===== src/rtl/noc_output_port_arbiter_if.sv =====
// ---------------------------------------------------------------------------
// noc_output_port_arbiter_if
// Bundles the signals between the input-port requesters and the downstream
// link of one router output port.
//   req_valid/req_head/req_tail  per-requester flit qualifiers
//   req_vc                       requested VC per requester, VCW bits each
//   req_ready                    per-requester accept
//   out_valid/out_sel/out_vc     output link strobe, crossbar select, VC tag
//   credit_return                per-VC slot-freed pulse from downstream
//   credit_count                 per-VC credits, CW bits each
//   busy/credit_overflow         port locked / credit returned at full count
// Modports: master = requesters + link side, slave = arbiter.
// ---------------------------------------------------------------------------
interface noc_output_port_arbiter_if #(
  parameter int unsigned NUM_REQ  = 5,
  parameter int unsigned NUM_VC   = 2,
  parameter int unsigned VC_DEPTH = 4
);
  localparam int unsigned VCW  = (NUM_VC > 1) ? $clog2(NUM_VC) : 1;
  localparam int unsigned SELW = (NUM_REQ > 1) ? $clog2(NUM_REQ) : 1;
  localparam int unsigned CW   = $clog2(VC_DEPTH + 1);

  logic [NUM_REQ-1:0]     req_valid;
  logic [NUM_REQ-1:0]     req_head;
  logic [NUM_REQ-1:0]     req_tail;
  logic [NUM_REQ*VCW-1:0] req_vc;
  logic [NUM_REQ-1:0]     req_ready;
  logic                   out_valid;
  logic [SELW-1:0]        out_sel;
  logic [VCW-1:0]         out_vc;
  logic [NUM_VC-1:0]      credit_return;
  logic [NUM_VC*CW-1:0]   credit_count;
  logic                   busy;
  logic                   credit_overflow;

  modport master (
    output req_valid, req_head, req_tail, req_vc, credit_return,
    input  req_ready, out_valid, out_sel, out_vc, credit_count, busy, credit_overflow
  );

  modport slave (
    input  req_valid, req_head, req_tail, req_vc, credit_return,
    output req_ready, out_valid, out_sel, out_vc, credit_count, busy, credit_overflow
  );
endinterface


===== src/rtl/noc_output_port_arbiter.sv =====
// ---------------------------------------------------------------------------
// noc_output_port_arbiter
// Wormhole switch allocator for one mesh router output port. Round-robin
// arbitration among head flits, port locked from head to tail, per-VC
// downstream credit tracking with owner stall on an empty VC.
//   noc_clk   clock
//   noc_rst   synchronous reset, active-high
//   bus       noc_output_port_arbiter_if.slave (requests, link, credits)
// ---------------------------------------------------------------------------
module noc_output_port_arbiter #(
  parameter int unsigned NUM_REQ  = 5,
  parameter int unsigned NUM_VC   = 2,
  parameter int unsigned VC_DEPTH = 4
) (
  input  logic                        noc_clk,
  input  logic                        noc_rst,
  noc_output_port_arbiter_if.slave    bus
);
  localparam int unsigned VCW  = (NUM_VC > 1) ? $clog2(NUM_VC) : 1;
  localparam int unsigned SELW = (NUM_REQ > 1) ? $clog2(NUM_REQ) : 1;
  localparam int unsigned CW   = $clog2(VC_DEPTH + 1);

  localparam logic [0:0] IDLE   = 1'b0;
  localparam logic [0:0] LOCKED = 1'b1;

  logic [0:0]      state, state_nxt;
  logic [SELW-1:0] owner, owner_nxt;
  logic [VCW-1:0]  vc_q, vc_nxt;
  logic [SELW-1:0] last_grant, last_grant_nxt;
  logic [CW-1:0]   credit     [NUM_VC];
  logic [CW-1:0]   credit_nxt [NUM_VC];
  logic            ovf_q, ovf_nxt;

  logic [NUM_VC-1:0]  vc_nz;
  logic [NUM_REQ-1:0] eligible;
  logic               owner_has_credit;
  logic               xfer;
  logic               grant_found;
  logic [SELW-1:0]    winner;
  logic [SELW-1:0]    cand;

  // Per-VC non-empty flags and eligibility of head flits
  always_comb begin
    vc_nz            = '0;
    eligible         = '0;
    owner_has_credit = 1'b0;
    for (int v = 0; v < NUM_VC; v++) begin
      vc_nz[v] = (credit[v] != '0);
      if (vc_q == VCW'(v)) owner_has_credit = vc_nz[v];
    end
    for (int i = 0; i < NUM_REQ; i++) begin
      for (int v = 0; v < NUM_VC; v++) begin
        if ((bus.req_vc[i*VCW +: VCW] == VCW'(v)) && vc_nz[v])
          eligible[i] = bus.req_valid[i] & bus.req_head[i];
      end
    end
  end

  // Round-robin search starting just after the previous winner
  always_comb begin
    grant_found = 1'b0;
    winner      = '0;
    cand        = last_grant;
    for (int k = 0; k < NUM_REQ; k++) begin
      cand = (cand == SELW'(NUM_REQ - 1)) ? '0 : cand + 1'b1;
      if (!grant_found && eligible[cand]) begin
        grant_found = 1'b1;
        winner      = cand;
      end
    end
  end

  // Ready depends only on registers (plus reset, so nothing is taken in the reset cycle)
  always_comb begin
    bus.req_ready = '0;
    for (int i = 0; i < NUM_REQ; i++) begin
      bus.req_ready[i] = !noc_rst && (state == LOCKED) && (owner == SELW'(i)) && owner_has_credit;
    end
    xfer = !noc_rst && (state == LOCKED) && owner_has_credit && bus.req_valid[owner];
  end

  // Next state, lock bookkeeping and credit accounting
  always_comb begin
    state_nxt      = state;
    owner_nxt      = owner;
    vc_nxt         = vc_q;
    last_grant_nxt = last_grant;
    ovf_nxt        = 1'b0;
    for (int v = 0; v < NUM_VC; v++) credit_nxt[v] = credit[v];

    case (state)
      IDLE: begin
        if (grant_found) begin
          state_nxt = LOCKED;
          owner_nxt = winner;
          vc_nxt    = bus.req_vc[winner*VCW +: VCW];
        end
      end
      LOCKED: begin
        if (xfer && bus.req_tail[owner]) begin
          state_nxt      = IDLE;
          last_grant_nxt = owner;
        end
      end
      default: state_nxt = IDLE;
    endcase

    // A same-cycle send and return on one VC cancel out
    for (int v = 0; v < NUM_VC; v++) begin
      if (xfer && (vc_q == VCW'(v)) && !bus.credit_return[v]) begin
        credit_nxt[v] = credit[v] - 1'b1;
      end else if (bus.credit_return[v] && !(xfer && (vc_q == VCW'(v)))) begin
        if (credit[v] == CW'(VC_DEPTH)) ovf_nxt = 1'b1;
        else                            credit_nxt[v] = credit[v] + 1'b1;
      end
    end
  end

  // State registers
  always_ff @(posedge noc_clk) begin
    if (noc_rst) begin
      state      <= IDLE;
      owner      <= '0;
      vc_q       <= '0;
      last_grant <= SELW'(NUM_REQ - 1);
      ovf_q      <= 1'b0;
      for (int v = 0; v < NUM_VC; v++) credit[v] <= CW'(VC_DEPTH);
    end else begin
      state      <= state_nxt;
      owner      <= owner_nxt;
      vc_q       <= vc_nxt;
      last_grant <= last_grant_nxt;
      ovf_q      <= ovf_nxt;
      for (int v = 0; v < NUM_VC; v++) credit[v] <= credit_nxt[v];
    end
  end

  // Output mapping
  always_comb begin
    bus.credit_count = '0;
    for (int v = 0; v < NUM_VC; v++) bus.credit_count[v*CW +: CW] = credit[v];
  end

  assign bus.out_valid       = xfer;
  assign bus.out_sel         = owner;
  assign bus.out_vc          = vc_q;
  assign bus.busy            = (state == LOCKED);
  assign bus.credit_overflow = ovf_q;
endmodule


===== src/flat_wrapper.sv =====
// flat-port wrapper written by rule: the top's interface ports become plain ports
module noc_output_port_arbiter_flat 
#(
  parameter int unsigned NUM_REQ  = 5,
  parameter int unsigned NUM_VC   = 2,
  parameter int unsigned VC_DEPTH = 4
)
  (noc_clk, noc_rst, bus_req_valid, bus_req_head, bus_req_tail, bus_req_vc, bus_credit_return, bus_req_ready, bus_out_valid, bus_out_sel, bus_out_vc, bus_credit_count, bus_busy, bus_credit_overflow);
  noc_output_port_arbiter_if #(.NUM_REQ(NUM_REQ), .NUM_VC(NUM_VC), .VC_DEPTH(VC_DEPTH)) bus_i ();
  input  logic noc_clk;
  input  logic noc_rst;
  input wire logic [$bits(bus_i.req_valid)-1:0] bus_req_valid;
  input wire logic [$bits(bus_i.req_head)-1:0] bus_req_head;
  input wire logic [$bits(bus_i.req_tail)-1:0] bus_req_tail;
  input wire logic [$bits(bus_i.req_vc)-1:0] bus_req_vc;
  input wire logic [$bits(bus_i.credit_return)-1:0] bus_credit_return;
  output wire logic [$bits(bus_i.req_ready)-1:0] bus_req_ready;
  output wire logic [$bits(bus_i.out_valid)-1:0] bus_out_valid;
  output wire logic [$bits(bus_i.out_sel)-1:0] bus_out_sel;
  output wire logic [$bits(bus_i.out_vc)-1:0] bus_out_vc;
  output wire logic [$bits(bus_i.credit_count)-1:0] bus_credit_count;
  output wire logic [$bits(bus_i.busy)-1:0] bus_busy;
  output wire logic [$bits(bus_i.credit_overflow)-1:0] bus_credit_overflow;
  assign bus_i.req_valid = bus_req_valid;
  assign bus_i.req_head = bus_req_head;
  assign bus_i.req_tail = bus_req_tail;
  assign bus_i.req_vc = bus_req_vc;
  assign bus_i.credit_return = bus_credit_return;
  assign bus_req_ready = bus_i.req_ready;
  assign bus_out_valid = bus_i.out_valid;
  assign bus_out_sel = bus_i.out_sel;
  assign bus_out_vc = bus_i.out_vc;
  assign bus_credit_count = bus_i.credit_count;
  assign bus_busy = bus_i.busy;
  assign bus_credit_overflow = bus_i.credit_overflow;
  noc_output_port_arbiter #(.NUM_REQ(NUM_REQ), .NUM_VC(NUM_VC), .VC_DEPTH(VC_DEPTH)) u_core (.noc_clk(noc_clk), .noc_rst(noc_rst), .bus(bus_i));
endmodule

===== config.mk =====
export PLATFORM = asap7
export DESIGN_NAME = noc_output_port_arbiter_flat
export DESIGN_NICKNAME = d
export VERILOG_FILES = /design/src/rtl/noc_output_port_arbiter_if.sv /design/src/rtl/noc_output_port_arbiter.sv /design/src/flat_wrapper.sv
export SDC_FILE = /design/constraint.sdc
export NUM_CORES = 1
export LEC_CHECK = 0
export ABC_AREA = 1
export BUFFER_PORTS_ARGS = -buffer_cell BUFx3_ASAP7_75t_R
export CAP_MARGIN = 20
export CORE_MARGIN = 1.2
export CORE_UTILIZATION = 37
export CORNER = TC
export DETAILED_ROUTE_END_ITERATION = 16
export GPL_TIMING_DRIVEN = 1
export MAX_ROUTING_LAYER = M5
export PLACE_DENSITY_LB_ADDON = 0.3
export SYNTH_ARGS = -nofsm -noshare
export SYNTH_HDL_FRONTEND = slang
export SYNTH_SLANG_ARGS = --single-unit
export TNS_END_PERCENT = 50

===== constraint.sdc =====
# times in ps, capacitances in fF
create_clock -name noc_clk -period 1183 [get_ports noc_clk]
set_input_delay 0 -clock noc_clk [delete_from_list [all_inputs] [get_ports noc_clk]]
set_output_delay 0 -clock noc_clk [all_outputs]
set_load 5 [all_outputs]

===== asap7_excerpts/config.mk =====
# From asap7/config.mk (excerpt)
# The design's config.mk overrides what is set with ?=.
export DONT_USE_CELLS          = *x1p*_ASAP7* *xp*_ASAP7*
export DONT_USE_CELLS          += SDF* ICG*
export PLACE_DENSITY ?= 0.60
export MIN_ROUTING_LAYER       ?= M2
export MIN_CLK_ROUTING_LAYER   ?= M4
export MAX_ROUTING_LAYER       ?= M7

===== asap7_excerpts/tech.lef =====
# From asap7/lef/asap7_tech_1x_201209.lef (excerpt)
LAYER M1
  TYPE ROUTING ;
  DIRECTION VERTICAL ;
  PITCH 0.036 ;
  WIDTH 0.018 ;
END M1
LAYER M2
  TYPE ROUTING ;
  DIRECTION HORIZONTAL ;
  WIDTH 0.018 ;
  PITCH 0.045 0.036 ;
END M2
LAYER M3
  TYPE ROUTING ;
  DIRECTION VERTICAL ;
  PITCH 0.036 ;
  WIDTH 0.018 ;
END M3
LAYER M4
  TYPE ROUTING ;
  DIRECTION HORIZONTAL ;
  PITCH 0.048 ;
  WIDTH 0.024 ;
END M4
LAYER M5
  TYPE ROUTING ;
  DIRECTION VERTICAL ;
  PITCH 0.048 ;
  WIDTH 0.024 ;
END M5
LAYER M6
  TYPE ROUTING ;
  DIRECTION HORIZONTAL ;
  PITCH 0.064 ;
  WIDTH 0.032 ;
END M6
LAYER M7
  TYPE ROUTING ;
  DIRECTION VERTICAL ;
  PITCH 0.064 ;
  WIDTH 0.032 ;
  TYPE ROUTING ;
  DIRECTION VERTICAL ;
END M7
# From asap7/lef/asap7sc7p5t_28_R_1x_220121a.lef (excerpt)
SITE asap7sc7p5t
  CLASS CORE ;
  SIZE 0.054 BY 0.270 ;
END asap7sc7p5t

===== asap7_excerpts/setRC.tcl =====
# From asap7/setRC.tcl (excerpt)
# Resistance in kohm and capacitance in fF, per um of wire. Final timing uses extracted values instead.
set_layer_rc -layer M2 -resistance 4.62311E-02 -capacitance 1.84542E-01
set_layer_rc -layer M3 -resistance 3.63251E-02 -capacitance 1.53955E-01
set_layer_rc -layer M4 -resistance 2.03083E-02 -capacitance 1.89434E-01
set_layer_rc -layer M5 -resistance 1.93005E-02 -capacitance 1.71593E-01
set_layer_rc -layer M6 -resistance 1.18619E-02 -capacitance 1.76146E-01
set_layer_rc -layer M7 -resistance 1.25311E-02 -capacitance 1.47030E-01
set_wire_rc -signal -resistance 3.23151E-02 -capacitance 1.73323E-01
set_wire_rc -clock -resistance 5.13971E-02 -capacitance 1.44549E-01

===== asap7_excerpts/cells.lib =====
/* Parts of the Liberty data used for synthesis and timing (excerpt, values as in the source). It
   holds, for a selection of cell families, the type with the most total area after synthesis of the
   first run. It also covers part of the worst setup path after layout of the first run. Some of
   that path's arcs have their delay table, with only the index points near the path's slews and
   loads. All files have the units and conditions of the first. Everything else is left out. */
/* asap7/lib/NLDM/asap7sc7p5t_AO_RVT_TT_nldm_211120.lib.gz */
library (asap7sc7p5t_AO_RVT_TT_nldm_211120) {
  delay_model : table_lookup;
  capacitive_load_unit (1,ff);
  leakage_power_unit : "1pW";
  time_unit : "1ps";
  voltage_unit : "1V";
  nom_temperature : 25;
  nom_voltage : 0.7;
  operating_conditions (PVT_0P7V_25C) {
    process : 1;
    temperature : 25;
    voltage : 0.7;
  }
  lu_table_template (delay_template_7x7_x1) {
    variable_1 : input_net_transition;
    variable_2 : total_output_net_capacitance;
  }
  cell (AOI21x1_ASAP7_75t_R) {
    area : 0.11664;
    leakage_power () {
      value : 126.959;
    }
    pin (Y) {
      direction : output;
      function : "(!A1 * !B) + (!A2 * !B)";
      max_capacitance : 23.04;
      timing () {
        related_pin : "A2";
        timing_sense : negative_unate;
        timing_type : combinational;
        cell_rise (delay_template_7x7_x1) {
          index_1 ("5, 10");
          index_2 ("0.36, 0.72");
          values ( \
            "8.81627, 10.2534", \
            "10.205, 11.6247" \
          );
        }
      }
    }
    pin (A1) {
      direction : input;
      capacitance : 1.11252;
    }
    pin (A2) {
      direction : input;
      capacitance : 0.963289;
    }
    pin (B) {
      direction : input;
      capacitance : 1.13437;
    }
  }
}
/* asap7/lib/NLDM/asap7sc7p5t_SEQ_RVT_TT_nldm_220123.lib */
library (asap7sc7p5t_SEQ_RVT_TT_nldm_220123) {
  lu_table_template (delay_template_7x7) {
    variable_1 : input_net_transition;
    variable_2 : total_output_net_capacitance;
  }
  cell (DFFHQNx1_ASAP7_75t_R) {
    area : 0.2916;
    leakage_power () {
      value : 229.737;
    }
    pin (QN) {
      direction : output;
      function : "IQN";
      max_capacitance : 46.08;
      timing () {
        related_pin : "CLK";
        timing_sense : non_unate;
        timing_type : rising_edge;
        cell_rise (delay_template_7x7) {
          index_1 ("20, 40, 80");
          index_2 ("5.76, 11.52");
          values ( \
            "77.9935, 101.628", \
            "83.3979, 107.046", \
            "90.8352, 114.478" \
          );
        }
      }
    }
    pin (CLK) {
      direction : input;
      capacitance : 0.474736;
    }
    pin (D) {
      direction : input;
      capacitance : 0.558822;
    }
    ff (IQN,IQNN) {
      clocked_on : "CLK";
      next_state : "!D";
    }
  }
}
/* asap7/lib/NLDM/asap7sc7p5t_SIMPLE_RVT_TT_nldm_211120.lib.gz */
library (asap7sc7p5t_SIMPLE_RVT_TT_nldm_211120) {
  lu_table_template (delay_template_7x7_x1) {
    variable_1 : input_net_transition;
    variable_2 : total_output_net_capacitance;
  }
  cell (NAND2x1_ASAP7_75t_R) {
    area : 0.08748;
    leakage_power () {
      value : 91.2355;
    }
    pin (Y) {
      direction : output;
      function : "(!A) + (!B)";
      max_capacitance : 46.08;
    }
    pin (A) {
      direction : input;
      capacitance : 0.990183;
    }
    pin (B) {
      direction : input;
      capacitance : 0.990331;
    }
  }
  cell (NAND2x2_ASAP7_75t_R) {
    area : 0.1458;
    pin (Y) {
      direction : output;
      function : "(!A) + (!B)";
      max_capacitance : 92.16;
      timing () {
        related_pin : "A";
        timing_sense : negative_unate;
        timing_type : combinational;
        cell_fall (delay_template_7x7_x1) {
          index_1 ("20, 40");
          index_2 ("2.88, 5.76");
          values ( \
            "13.0343, 17.5274", \
            "16.1821, 21.4643" \
          );
        }
      }
    }
    pin (A) {
      direction : input;
      capacitance : 1.92205;
    }
    pin (B) {
      direction : input;
      capacitance : 2.03952;
    }
  }
  cell (NOR2x1_ASAP7_75t_R) {
    area : 0.08748;
    leakage_power () {
      value : 82.0628;
    }
    pin (Y) {
      direction : output;
      function : "(!A * !B)";
      max_capacitance : 46.08;
    }
    pin (A) {
      direction : input;
      capacitance : 1.00136;
    }
    pin (B) {
      direction : input;
      capacitance : 1.01718;
    }
  }
  cell (NOR2x2_ASAP7_75t_R) {
    area : 0.1458;
    pin (Y) {
      direction : output;
      function : "(!A * !B)";
      max_capacitance : 92.16;
      timing () {
        related_pin : "B";
        timing_sense : negative_unate;
        timing_type : combinational;
        cell_fall (delay_template_7x7_x1) {
          index_1 ("20, 40");
          index_2 ("1.44, 2.88, 5.76");
          values ( \
            "11.8038, 14.945, 20.0166", \
            "15.4181, 19.7415, 26.3428" \
          );
        }
      }
    }
    pin (A) {
      direction : input;
      capacitance : 1.93079;
    }
    pin (B) {
      direction : input;
      capacitance : 2.05083;
    }
  }
}

# == Cells and area after synthesis of the first run, for the excerpt's cell types ==
# synth_cells_by_type
cell_type,n,total_area_um2
DFFHQNx1,15,4.374
AOI21x1,24,2.799
NAND2x1,32,2.799
NOR2x1,32,2.799
NAND2x2,12,1.750
NOR2x2,7,1.021
types not in the excerpt (22),186,17.467
total,308,33.009

# == Worst setup path after layout of the first run, arc by arc ==
# Extracted parasitics: loads include the wires, and delays are computed at the effective capacitance, not at the whole load.
# layout_path_start
path_kind,register to register
launch_clock_arrival_ps,47.3
# layout_arcs
cell_type,pins,edge_in_out,input_wire_delay_ps,in_slew_ps,load_cap_fF,cell_delay_ps
DFFHQNx1,CLK to QN,rise to rise,0.0,35.4,6.67,85.5
INVx5,A to Y,rise to fall,0.8,70.7,8.31,22.2
AO21x1,A1 to Y,fall to fall,0.9,29.6,8.24,52.6
NAND2x2,B to Y,fall to rise,0.9,63.7,6.55,38.1
AOI21x1,B to Y,rise to fall,0.8,45.4,2.61,23.1
INVx2,A to Y,fall to rise,0.2,26.2,1.32,11.8
OAI21x1,B to Y,rise to fall,0.1,12.8,0.97,11.3
NAND2x1,A to Y,fall to rise,0.0,13.5,1.15,15.2
AOI21x1,A2 to Y,rise to fall,0.1,17.4,4.69,22.0
NAND2x2,B to Y,fall to rise,0.6,37.4,3.50,23.3
NOR2x2,B to Y,rise to fall,0.3,31.0,2.82,17.2
NAND2x2,B to Y,fall to rise,0.4,18.1,4.56,19.5
NOR2x1,B to Y,rise to fall,0.3,27.8,1.11,15.0
NAND2x1,B to Y,fall to rise,0.1,16.9,2.02,18.0
NAND2x2,A to Y,rise to fall,0.2,28.7,3.16,14.8
AOI21x1,B to Y,fall to rise,0.2,17.1,1.17,15.8
OAI21x1,A1 to Y,rise to fall,0.1,18.6,0.67,10.0
BUFx2,A to Y,fall to fall,0.1,13.4,1.11,20.7
AOI21x1,A2 to Y,fall to rise,0.1,8.5,0.63,10.8
BUFx2,A to Y,rise to rise,0.1,14.0,0.67,18.5
# layout_path_end
arrival_ps,519.0
required_ps,1218.4
setup_slack_ps,699.4

==> metrics.md, run 1 <==
| Metric | Value |
|---|---|
| Worst Setup Start Kind | register |
| Number of placement rows | 34 |
| Type of the tightest min-delay check | input port to register |
| Die height | 11.8 um |
| Worst skew pair latency | 48 ps |
| Count of warnings emitted by yosys | 1 |
| Floorplan Core Area | 86.3 um2 |
| Iter 0 DRT Violations | 38 |
| Share of synthesized area occupied by flip-flops and latches | 0.133 |
| Maximum clock skew at final layout | 5.63 ps |
| Input/output buffers | 41 |
| Final nets | 380 |
| Root Driver | BUFx2 |
| Number of placed instances, taps included | 411 |
| Category of the worst setup path capture point | register |
| Total of max-cap violations | 0 |
| Post-synthesis average cell area | 0.107 um2 |
| Post-detailed-route wirelength per cell | 1.75 um |
| Final worst-path cycle share | 0.409 |
| First-pass GRT wire length | 1.19 mm |
| Diode count | 0 |
| Die Footprint | 140 um2 |
| Final Max Slew Viols | 0 |
| Final-layout fill cell count | 449 |
| Sequential cell area | 4.37 um2 |
| Number of distinct library cell variants in the gate-level netlist after synthesis | 28 |
| Data required time of the critical path | 1218 ps |
| Power consumption | 0.000173 W |
| Leak pwr | 34.5 nW |
| RSZ-0062 raised after global routing | no |
| Final cell count without fillers | 423 |
| Max Buffers Root-to-Sink | 2 |
| Share of post-route cells with drive strength above 1 | 0.338 |
| Final wirelength | 740 um |
| Layout area overhead | 18.0% |
| Endpoints failing setup | 0 |
| Drt via density | 6.20 |
| Worst Max-Slew Pin Slew | 79.9 ps |
| Primary FF master, synth | DFFHQNx1 |
| Clock transition at path regs | 35 ps |
| HPWL after DPL | 648 um |
| Hold violation count in the final report | 0 |
| Width of the chip | 11.8 um |
| Routability congestion estimate from global placement | 0.708 |
| Via Count | 2621 |
| Run status | completed |
| Initial Utilization | 0.383 |
| Worst IR Drop VDD | 0.863 mV |
| Final total negative setup slack | 0 ps |
| Worst path arrival time | 519 ps |
| Max_slew headroom | 0.750 |
| Maximum number of pins on one net before global-route repair | 11 |
| Final worst path period need | 484 ps |
| GR Overflow Total | 0 |
| Clock buffers created by TritonCTS | 3 |
| Category of the critical setup timing path | register to register |
| Number of instances in the synthesized netlist | 308 |
| Fmax | 2.07 GHz |
| Drt first pass iters | 4 |
| Count of pins on the block boundary | 42 |
| Synth Net Count | 332 |
| All-layer global routing usage | 0.0869 |
| Sink Count | 15 |
| Synth async-reset ratio | 0 |
| Largest fanout on the critical path | 8 |
| CTS HTree Levels | 1 |
| Multi-input gate area | 24.8 um2 |
| Total cell area at the placement stage | 37.7 um2 |
| Number of design rule violations left after detail routing | 0 |
| Yosys reg bits | 15 |
| Post-detailed-route count of antenna-violating nets | 0 |
| Via count of the first global-routing pass | 2518 |
| Post-synthesis instance area | 33.0 um2 |
| TritonCTS clock tree | built |
| Post-cts sizing count | 0 |
| P per Cell Area | 4450 nW/um2 |
| Final instance area | 38.9 um2 |
synth_stat cells, types with 6 or more instances:
library cell  instances  area, um2
INVx1                48       2.10
AND2x2               18       1.57
AO21x1               21       1.84
OA21x2               16       1.63
NAND3x1              14       2.25
AND3x1                9      0.787
DFFHQNx1             15       4.37
BUFx6f                6      0.875
INVx2                 7      0.408
NAND2x2              12       1.75
AOI21x1              24       2.80
NOR2x2                7       1.02
NOR3x1                6      0.962
NAND2x1              32       2.80
NOR2x1               32       2.80
OAI21x1              20       2.33
per-stage QoR:
step	hold slack (ps)	utilization	setup WS [ps]
2_1_floorplan	13.9	-	781
4_1_cts	7.73	0.451	702
6_report	7.87	0.451	699
5_1_grt	9.95	0.451	684
3_5_place_dp	26.3	0.437	741
3_3_place_gp	27.1	0.437	740
layout by cell type (no fill, tap or decap), drive strengths merged, types with 2 or more instances in the layout:
cell type and instances:
NAND3 14, AOI22 2, AOI211 2, NOR2 39, INV 60, DFFHQN 15, AND2 19, AND3 9
AO22 5, AND4 2, NAND2 44, BUF 53, OA21 16, OAI21 20, NOR3 6, AOI21 24
AO21 21
cell type report:
cell class / count / area share
clock buffer: 4 / 0.0168
inverter: 60 / 0.0760
multi-input combinational: 227 / 0.637
sequential: 15 / 0.112
tap: 68 / 0.0509
timing repair buffer: 49 / 0.107
report_power, final:
| part | switching, W | internal (W) |
|---|---|---|
| clock | 0.00000592 | 0.0000110 |
| combinational | 0.0000793 | 0.0000469 |
| sequential | 0.00000743 | 0.0000230 |
repair_timing:
item	CTS	global route
setup buffers	0	0
setup endpoints to repair	0	0
endpoints found under the hold margin	7	0
hold buffers	8	0
metal layers:
layer	up-vias	track usage	wire length (um)
M1	1094	-	-
M2	1368	0.144	295
M3	133	0.145	379
M4	26	0.0139	43
M5	0	0.0182	22
M6	0	-	0
M7	-	-	0
registers in the layout, indices dropped and copies added, names as in the netlist:
signal and count:
u_core.bus.busy 1, u_core.credit 6, u_core.last_grant 3, u_core.bus.out_sel 3, u_core.bus.out_vc 1, u_core.bus.credit_overflow 1
worst max-delay path: stages, from the launching register on:
cell and delay, ps:
DFFHQNx1 86, INVx5 22, AO21x1 53, NAND2x2 38, AOI21x1 23, INVx2 12, OAI21x1 11, NAND2x1 15
AOI21x1 22, NAND2x2 23, NOR2x2 17, NAND2x2 20, NOR2x1 15, NAND2x1 18, NAND2x2 15, AOI21x1 16
OAI21x1 10, BUFx2 21, AOI21x1 11, BUFx2 18
kinds of logic (layout without fill, tap and decap cells):
kind of cell | count (synthesis) | in the layout | synth area share
AOI/OAI and AO/OA | 94 | 94 | 0.318
and+or+nand+nor | 133 | 133 | 0.433
buffers and inverters | 66 | 113 | 0.116
DFF | 15 | 15 | 0.133
path summary, 6_finish.rpt:
| kind | start | slack, ps | endpoint | depth (start not counted) |
|---|---|---|---|---|
| worst max-delay path | u_core.last_grant[2]$_SDFFE_PP1P_ | 699 | u_core.bus.out_vc$_SDFFE_PP0P_ | 19 |
| worst min-delay path | bus_credit_return[0] | 8 | u_core.credit[0][0]$_SDFFE_PP0P_ | 4 |
| worst max register to register | u_core.last_grant[2]$_SDFFE_PP1P_ | 699 | u_core.bus.out_vc$_SDFFE_PP0P_ | 19 |
| worst min register to register | u_core.bus.busy$_SDFF_PP0_ | 60 | u_core.bus.busy$_SDFF_PP0_ | 1 |
No activity file was read; power rests on OpenSTA's default activity.
==> inputs of run 2 (changes only) <==
==> constraint.sdc (replaced) <==
# times in ps, capacitances in fF
create_clock -name noc_clk -period 475 [get_ports noc_clk]
set_input_delay 0 -clock noc_clk [delete_from_list [all_inputs] [get_ports noc_clk]]
set_output_delay 0 -clock noc_clk [all_outputs]
set_load 5 [all_outputs]
==> run 2 against run 1 <==
  * Die area stayed put
  * Utilization up 0.44 points
  * Critical endpoint unchanged
  * First-iteration DRC count shrank 16%
  * Worst hold slack worse by 0.34 ps
  * Largest power group unchanged
  * Critical path depth shrank 1
  * Sequential share of layout area is essentially flat
  * Critical path type unchanged
  * Clock skew down 0.82 ps
==> metrics.md, run 2 (same netlist as run 1, synthesis figures left out) <==
| Metric | Value |
|---|---|
| Run status | completed (unchanged) |
| Die Footprint | 140 um2 (unchanged) |
| Type of the tightest min-delay check | input port to register (unchanged) |
| Width of the chip | 11.8 um (unchanged) |
| Final total negative setup slack | 0 ps (unchanged) |
| Max Buffers Root-to-Sink | 2 (unchanged) |
| All-layer global routing usage | 0.0872 (was 0.0869) |
| Worst Max-Slew Pin Slew | 80.5 ps (was 79.9 ps) |
| Total of max-cap violations | 0 (unchanged) |
| Drt first pass iters | 3 (was 4) |
| Reg with most FFs | u_core.credit (unchanged) |
| Number of placement rows | 34 (unchanged) |
| Setup repair bufs after CTS | 0 (unchanged) |
| Worst path arrival time | 488 ps (was 519 ps) |
| Final-layout fill cell count | 446 (was 449) |
| Endpoints failing setup | 0 (unchanged) |
| Commonest cells after routing, fill and taps aside | INVx1, BUFx3, NAND2x1, NOR2x1, AOI21x1 (unchanged) |
| Most common library cell in the layout ignoring fill and taps | INVx1 (unchanged) |
| Fmax | 2.20 GHz (was 2.07 GHz) |
| Flip-flop count of the largest register after layout | 6 (unchanged) |
| Post-detailed-route count of antenna-violating nets | 0 (unchanged) |
| First-pass GRT wire length | 1.20 mm (was 1.19 mm) |
| Iter 0 DRT Violations | 32 (was 38) |
| R2r setup slk | 21 ps (was 699 ps) |
| Final Max Slew Viols | 0 (unchanged) |
| Floorplan Core Area | 86.3 um2 (unchanged) |
| Worst skew pair latency | 47 ps (was 48 ps) |
| Worst IR Drop VDD | 2.37 mV (was 0.863 mV) |
| Input/output buffers | 41 (unchanged) |
| Number of design rule violations left after detail routing | 0 (unchanged) |
| Final design utilization | 0.456 (was 0.451) |
| Sink Count | 15 (unchanged) |
| Maximum number of pins on one net before global-route repair | 11 (unchanged) |
| Initial Utilization | 0.383 (unchanged) |
| Final wirelength | 752 um (was 740 um) |
| Count of pins on the block boundary | 42 (unchanged) |
| Final nets | 384 (was 380) |
| Leak pwr | 35.3 nW (was 34.5 nW) |
| Final worst path period need | 454 ps (was 484 ps) |
| Data required time of the critical path | 509 ps (was 1218 ps) |
| Category of the worst setup path capture point | register (unchanged) |
| Post-detailed-route wirelength per cell | 1.76 um (was 1.75 um) |
| GR Overflow Total | 0 (unchanged) |
| Maximum clock skew at final layout | 4.80 ps (was 5.63 ps) |
| Worst Setup Start Kind | register (unchanged) |
| Layout area overhead | 19.1% (was 18.0%) |
| Category of the critical setup timing path | register to register (unchanged) |
| Die height | 11.8 um (unchanged) |
| P per Cell Area | 11100 nW/um2 (was 4450 nW/um2) |
| CTS HTree Levels | 1 (unchanged) |
| Root Driver | BUFx2 (unchanged) |
| Clock buffers created by TritonCTS | 3 (unchanged) |
| Via Count | 2646 (was 2621) |
| Hold violation count in the final report | 0 (unchanged) |
| HPWL after DPL | 639 um (was 648 um) |
| Routability congestion estimate from global placement | 0.671 (was 0.708) |
| Drt via density | 6.20 (about the same) |
| Via count of the first global-routing pass | 2546 (was 2518) |
| RSZ-0062 raised after global routing | no (unchanged) |
| Final worst-path cycle share | 0.956 (was 0.409) |
| Clock transition at path regs | 36 ps (was 35 ps) |
| Share of post-route cells with drive strength above 1 | 0.351 (was 0.338) |
| Power consumption | 0.000436 W (was 0.000173 W) |
| Max_slew headroom | 0.749 (was 0.750) |
| Diode count | 0 (unchanged) |
| Largest fanout on the critical path | 8 (unchanged) |
| TritonCTS clock tree | built (unchanged) |
[run 2: changes by cell type in the layout (fill, tap and decap cells not counted), sizes merged]
cell,delta
BUF,+4
[run 2: worst paths after layout]
path / start / to / cells after the start
worst min register to register: u_core.bus.busy$_SDFF_PP0_ / u_core.bus.busy$_SDFF_PP0_ / 1
worst max register to register: u_core.last_grant[2]$_SDFFE_PP1P_ / u_core.bus.out_vc$_SDFFE_PP0P_ / 18
worst max-delay path: u_core.last_grant[2]$_SDFFE_PP1P_ / u_core.bus.out_vc$_SDFFE_PP0P_ / 18
worst min-delay path: bus_req_vc[2] / u_core.bus.out_vc$_SDFFE_PP0P_ / 6
[run 2: report_power, final]
group | switching [W] | total [W] | internal [W]
combinational | 0.000202 | 0.000322 | 0.000120
sequential | 0.0000143 | 0.0000717 | 0.0000574
clock | 0.0000151 | 0.0000425 | 0.0000274
[run 2: routing by layer]
layer / part of all wire / GRT usage / vias up / wire (um)
M1: - / - / 1102 / -
M2: 0.41 / 0.148 / 1412 / 307
M3: 0.51 / 0.144 / 111 / 387
M4: 0.047 / 0.0124 / 21 / 35
M5: 0.029 / 0.0167 / 0 / 22
M6: 0 / - / 0 / 0
M7: 0 / - / - / 0
[run 2: timing repair]
action / 4_1_cts / 5_1_grt
endpoints found under the hold margin: 8 / 0
gates resized for setup: 0 / 2
setup endpoints to repair: 0 / 1
hold buffers: 8 / 0
[run 2: area by class of cell]
type / count / area (um2) / area share
sequential: 15 / 4.40 / 0.112
inverter: 60 / 2.96 / 0.0753
tap: 68 / 1.98 / 0.0504
multi-input combinational: 227 / 24.8 / 0.631
timing repair buffer: 53 / 4.52 / 0.115
clock buffer: 4 / 0.656 / 0.0167
[run 2: stage by stage]
| stage | instances | instance area, um2 | hold WS [ps] | setup slack, ps |
|---|---|---|---|---|
| 6_report | 427 | 39.3 | 7.53 | 21.1 |
| 5_1_grt | 427 | 39.3 | 7.04 | 3.23 |
| 4_1_cts | 427 | 39.3 | 7.05 | 13.6 |
| 3_5_place_dp | 415 | 38.1 | 25.9 | 34.3 |
| 3_3_place_gp | 415 | 38.1 | 26.6 | 39.3 |
| 2_1_floorplan | 308 | 33.0 | 13.9 | 73.5 |
[run 2: worst max-delay path, cell delays in order, from the launching register on]
cell and delay (ps):
DFFHQNx2 84, INVx5 21, AO21x1 48, NAND2x2 30, AOI21x1 28, INVx2 11
OAI21x1 9, NAND2x1 13, AOI21x1 29, NAND2x2 20, NOR2x2 16, AND3x1 28
NOR2x1 16, NAND2x2 19, INVx2 10, AOI21x1 13, OAI21x1 10, BUFx2 20
AOI21x1 11
==> inputs of run 3 (changes only) <==
--- a/config.mk
+++ b/config.mk
@@ -8,6 +8,7 @@
 export ABC_AREA = 1
 export BUFFER_PORTS_ARGS = -buffer_cell BUFx3_ASAP7_75t_R
 export CAP_MARGIN = 20
+export CORE_ASPECT_RATIO = 1.4
 export CORE_MARGIN = 1.2
 export CORE_UTILIZATION = 37
 export CORNER = TC
==> run 3 against run 2 <==
  * Final area is 0.30% higher
  * Clock power shrank 21%
  * Global-route usage up 0.44 points
  * Register-to-register slack lost 4 ps
  * Setup slack worse by 4.4 ps
  * Combinational power barely moved
  * Flip-flop and latch count stayed put
  * Largest cell class unchanged
  * Final cell count is 2.6% higher
  * Total power fell by 2.0%
  * Die area grew 0.45%
  * Clock-buffer cell count unchanged
  * Routed wire length is 5.5% higher
==> metrics.md, run 3 (same netlist as run 1, synthesis figures left out) <==
| Metric | Value |
|---|---|
| Run status | completed (unchanged) |
| CTS HTree Levels | 1 (unchanged) |
| Share of post-route cells with drive strength above 1 | 0.344 (was 0.351) |
| Total cell area at the placement stage | 38.5 um2 (was 38.1 um2) |
| Reg with most FFs | u_core.credit (unchanged) |
| Post-detailed-route wirelength per cell | 1.81 um (was 1.76 um) |
| Flip-flop count of the largest register after layout | 6 (unchanged) |
| Max Buffers Root-to-Sink | 2 (unchanged) |
| Endpoints failing setup | 0 (unchanged) |
| Worst skew pair latency | 51 ps (was 47 ps) |
| Final nets | 383 (was 384) |
| Final design utilization | 0.460 (was 0.456) |
| Most common library cell in the layout ignoring fill and taps | INVx1 (unchanged) |
| Final wirelength | 793 um (was 752 um) |
| Final total negative setup slack | 0 ps (unchanged) |
| Die Footprint | 141 um2 (was 140 um2) |
| Largest fanout on the critical path | 8 (unchanged) |
| Clock buffers created by TritonCTS | 3 (unchanged) |
| Worst slack at placement | 32.8 ps (was 34.3 ps) |
| Commonest cells after routing, fill and taps aside | INVx1, BUFx3, NAND2x1, NOR2x1, AOI21x1 (unchanged) |
| Post-cts sizing count | 0 (unchanged) |
| Worst IR Drop VDD | 2.12 mV (was 2.37 mV) |
| Number of placed instances, taps included | 428 (was 415) |
| M4 wire len | 27 um (was 35 um) |
| Initial Utilization | 0.385 (was 0.383) |
| Die height | 13.6 um (was 11.8 um) |
| Total of max-cap violations | 0 (unchanged) |
| Maximum clock skew at final layout | 3.12 ps (was 4.80 ps) |
| GR Overflow Total | 0 (unchanged) |
| Final instance area | 39.4 um2 (was 39.3 um2) |
| Cell type of the slowest stage on the worst timing path | DFFHQNx1 (was DFFHQNx2) |
| Final worst path period need | 458 ps (was 454 ps) |
| Final cell count without fillers | 438 (was 427) |
| Maximum number of pins on one net before global-route repair | 11 (unchanged) |
| Floorplan Core Area | 85.7 um2 (was 86.3 um2) |
| RSZ-0062 raised after global routing | no (unchanged) |
| Type of the tightest min-delay check | input port to register (unchanged) |
| Critical path buffer and inverter count | 4 (unchanged) |
| Worst Max-Slew Pin Slew | 82.0 ps (was 80.5 ps) |
| Via count of the first global-routing pass | 2604 (was 2546) |
| Sequential cell area | 4.37 um2 (was 4.40 um2) |
| Worst path arrival time | 501 ps (was 488 ps) |
| Data required time of the critical path | 517 ps (was 509 ps) |
| TritonCTS clock tree | built (unchanged) |
| Final Max Slew Viols | 0 (unchanged) |
| All-layer global routing usage | 0.0916 (was 0.0872) |
| Chain of cells forming the critical path | INVx5, AO21x1, NAND2x2, AOI21x1, INVx2, OAI21x1, NAND2x1, AOI21x1, NAND2x2, NOR2x2, NAND2x2, NOR2x2, NOR2x2, INVx2, AO21x1, AOI21x1, BUFx2 (was INVx5, AO21x1, NAND2x2, AOI21x1, INVx2, OAI21x1, NAND2x1, AOI21x1, NAND2x2, NOR2x2, AND3x1, NOR2x1, NAND2x2, INVx2, AOI21x1, OAI21x1, BUFx2, AOI21x1) |
| Drt first pass iters | 3 (unchanged) |
| Number of design rule violations left after detail routing | 0 (unchanged) |
| HPWL after DPL | 706 um (was 639 um) |
| Number of placement rows | 40 (was 34) |
| Setup repair bufs after CTS | 0 (unchanged) |
| Count of hold buffers inserted by post-cts repair | 6 (was 8) |
| Final-layout fill cell count | 470 (was 446) |
| Sink Count | 15 (unchanged) |
| Drt via density | 6.03 (was 6.20) |
| Width of the chip | 10.4 um (was 11.8 um) |
| Leak pwr | 35.1 nW (was 35.3 nW) |
| Category of the critical setup timing path | register to register (unchanged) |
| Max_slew headroom | 0.744 (was 0.749) |
| Layout area overhead | 19.5% (was 19.1%) |
| CP top delay family | simple AND/OR/NAND/NOR gates (was compound AO/OA/AOI/OAI gates) |
| Via Count | 2641 (was 2646) |
| Category of the worst setup path capture point | register (unchanged) |
| Multi-input gate area | 24.8 um2 (unchanged) |
| Diode count | 0 (unchanged) |
| Count of pins on the block boundary | 42 (unchanged) |
| First-pass GRT wire length | 1.25 mm (was 1.20 mm) |
| M2 wire length | 254 um (was 307 um) |
| Clock transition at path regs | 21 ps (was 36 ps) |
| CP peak stage delay | 82 ps (was 84 ps) |
| Hold violation count in the final report | 0 (unchanged) |
| Post-detailed-route count of antenna-violating nets | 0 (unchanged) |
| Worst Setup Start Kind | register (unchanged) |
| Root Driver | BUFx4 (was BUFx2) |
| Uppermost metal layer occupied by signal nets | M5 (unchanged) |
| Routability congestion estimate from global placement | 0.697 (was 0.671) |
| Input/output buffers | 41 (unchanged) |
| Fmax | 2.18 GHz (was 2.20 GHz) |
| M3 layer wire length in the routed design | 481 um (was 387 um) |
| Setup WS post-layout | 16.7 ps (was 21.1 ps) |
| Final worst-path cycle share | 0.965 (was 0.956) |
| Iter 0 DRT Violations | 13 (was 32) |
| P per Cell Area | 10800 nW/um2 (was 11100 nW/um2) |
-- run 3: changes by cell type in the layout (fill, tap and decap cells not counted), sizes merged --
| cell | change |
|---|---|
| BUF | -1 |
-- run 3: area by class of cell --
cell class / count / share of cell area
clock buffer: 4 / 0.0129
inverter: 60 / 0.0750
multi-input combinational: 227 / 0.629
sequential: 15 / 0.111
tap: 80 / 0.0591
timing repair buffer: 52 / 0.113
-- run 3: worst paths after layout --
path                                          start                           endpoint  slack (ps)  depth (start not counted)
setup reg to reg  u_core.last_grant[2]$_SDFFE_PP1P_     u_core.bus.out_vc$_SDFFE_PP0P_          17                         17
setup / recovery  u_core.last_grant[2]$_SDFFE_PP1P_     u_core.bus.out_vc$_SDFFE_PP0P_          17                         17
hold / removal                              noc_rst  u_core.last_grant[2]$_SDFFE_PP1P_           4                          4
hold reg to reg          u_core.bus.busy$_SDFF_PP0_         u_core.bus.busy$_SDFF_PP0_          61                          1
-- run 3: report_power, final --
group          switching (W)  internal, W
Clock              0.0000133    0.0000202
Combinational       0.000204     0.000118
Sequential         0.0000138    0.0000573
Total               0.000231     0.000196
-- run 3: routing by layer --
metal / vias up / track usage
M2: 1411 / 0.121
M3: 96 / 0.184
M4: 34 / 0.00989
M6: 0 / -
M7: - / -
M5: 0 / 0.0178
M1: 1100 / -
-- run 3: metrics by stage --
stage / power, W / hold WS [ps]
after floorplan: 0.000344 / 13.9
after global placement: 0.000391 / 26.8
after detailed placement: 0.000392 / 25.2
after CTS: 0.000427 / 4.92
after global routing: 0.000443 / 4.76
final: 0.000427 / 3.60
-- run 3: worst reg2reg max path, stage by stage, from the launching register on --
cell and delay [ps]:
DFFHQNx1 82, INVx5 23, AO21x1 50, NAND2x2 37, AOI21x1 23, INVx2 12, OAI21x1 12, NAND2x1 15
AOI21x1 23, NAND2x2 25, NOR2x2 18, NAND2x2 20, NOR2x2 18, NOR2x2 19, INVx2 15, AO21x1 26
AOI21x1 13, BUFx2 18
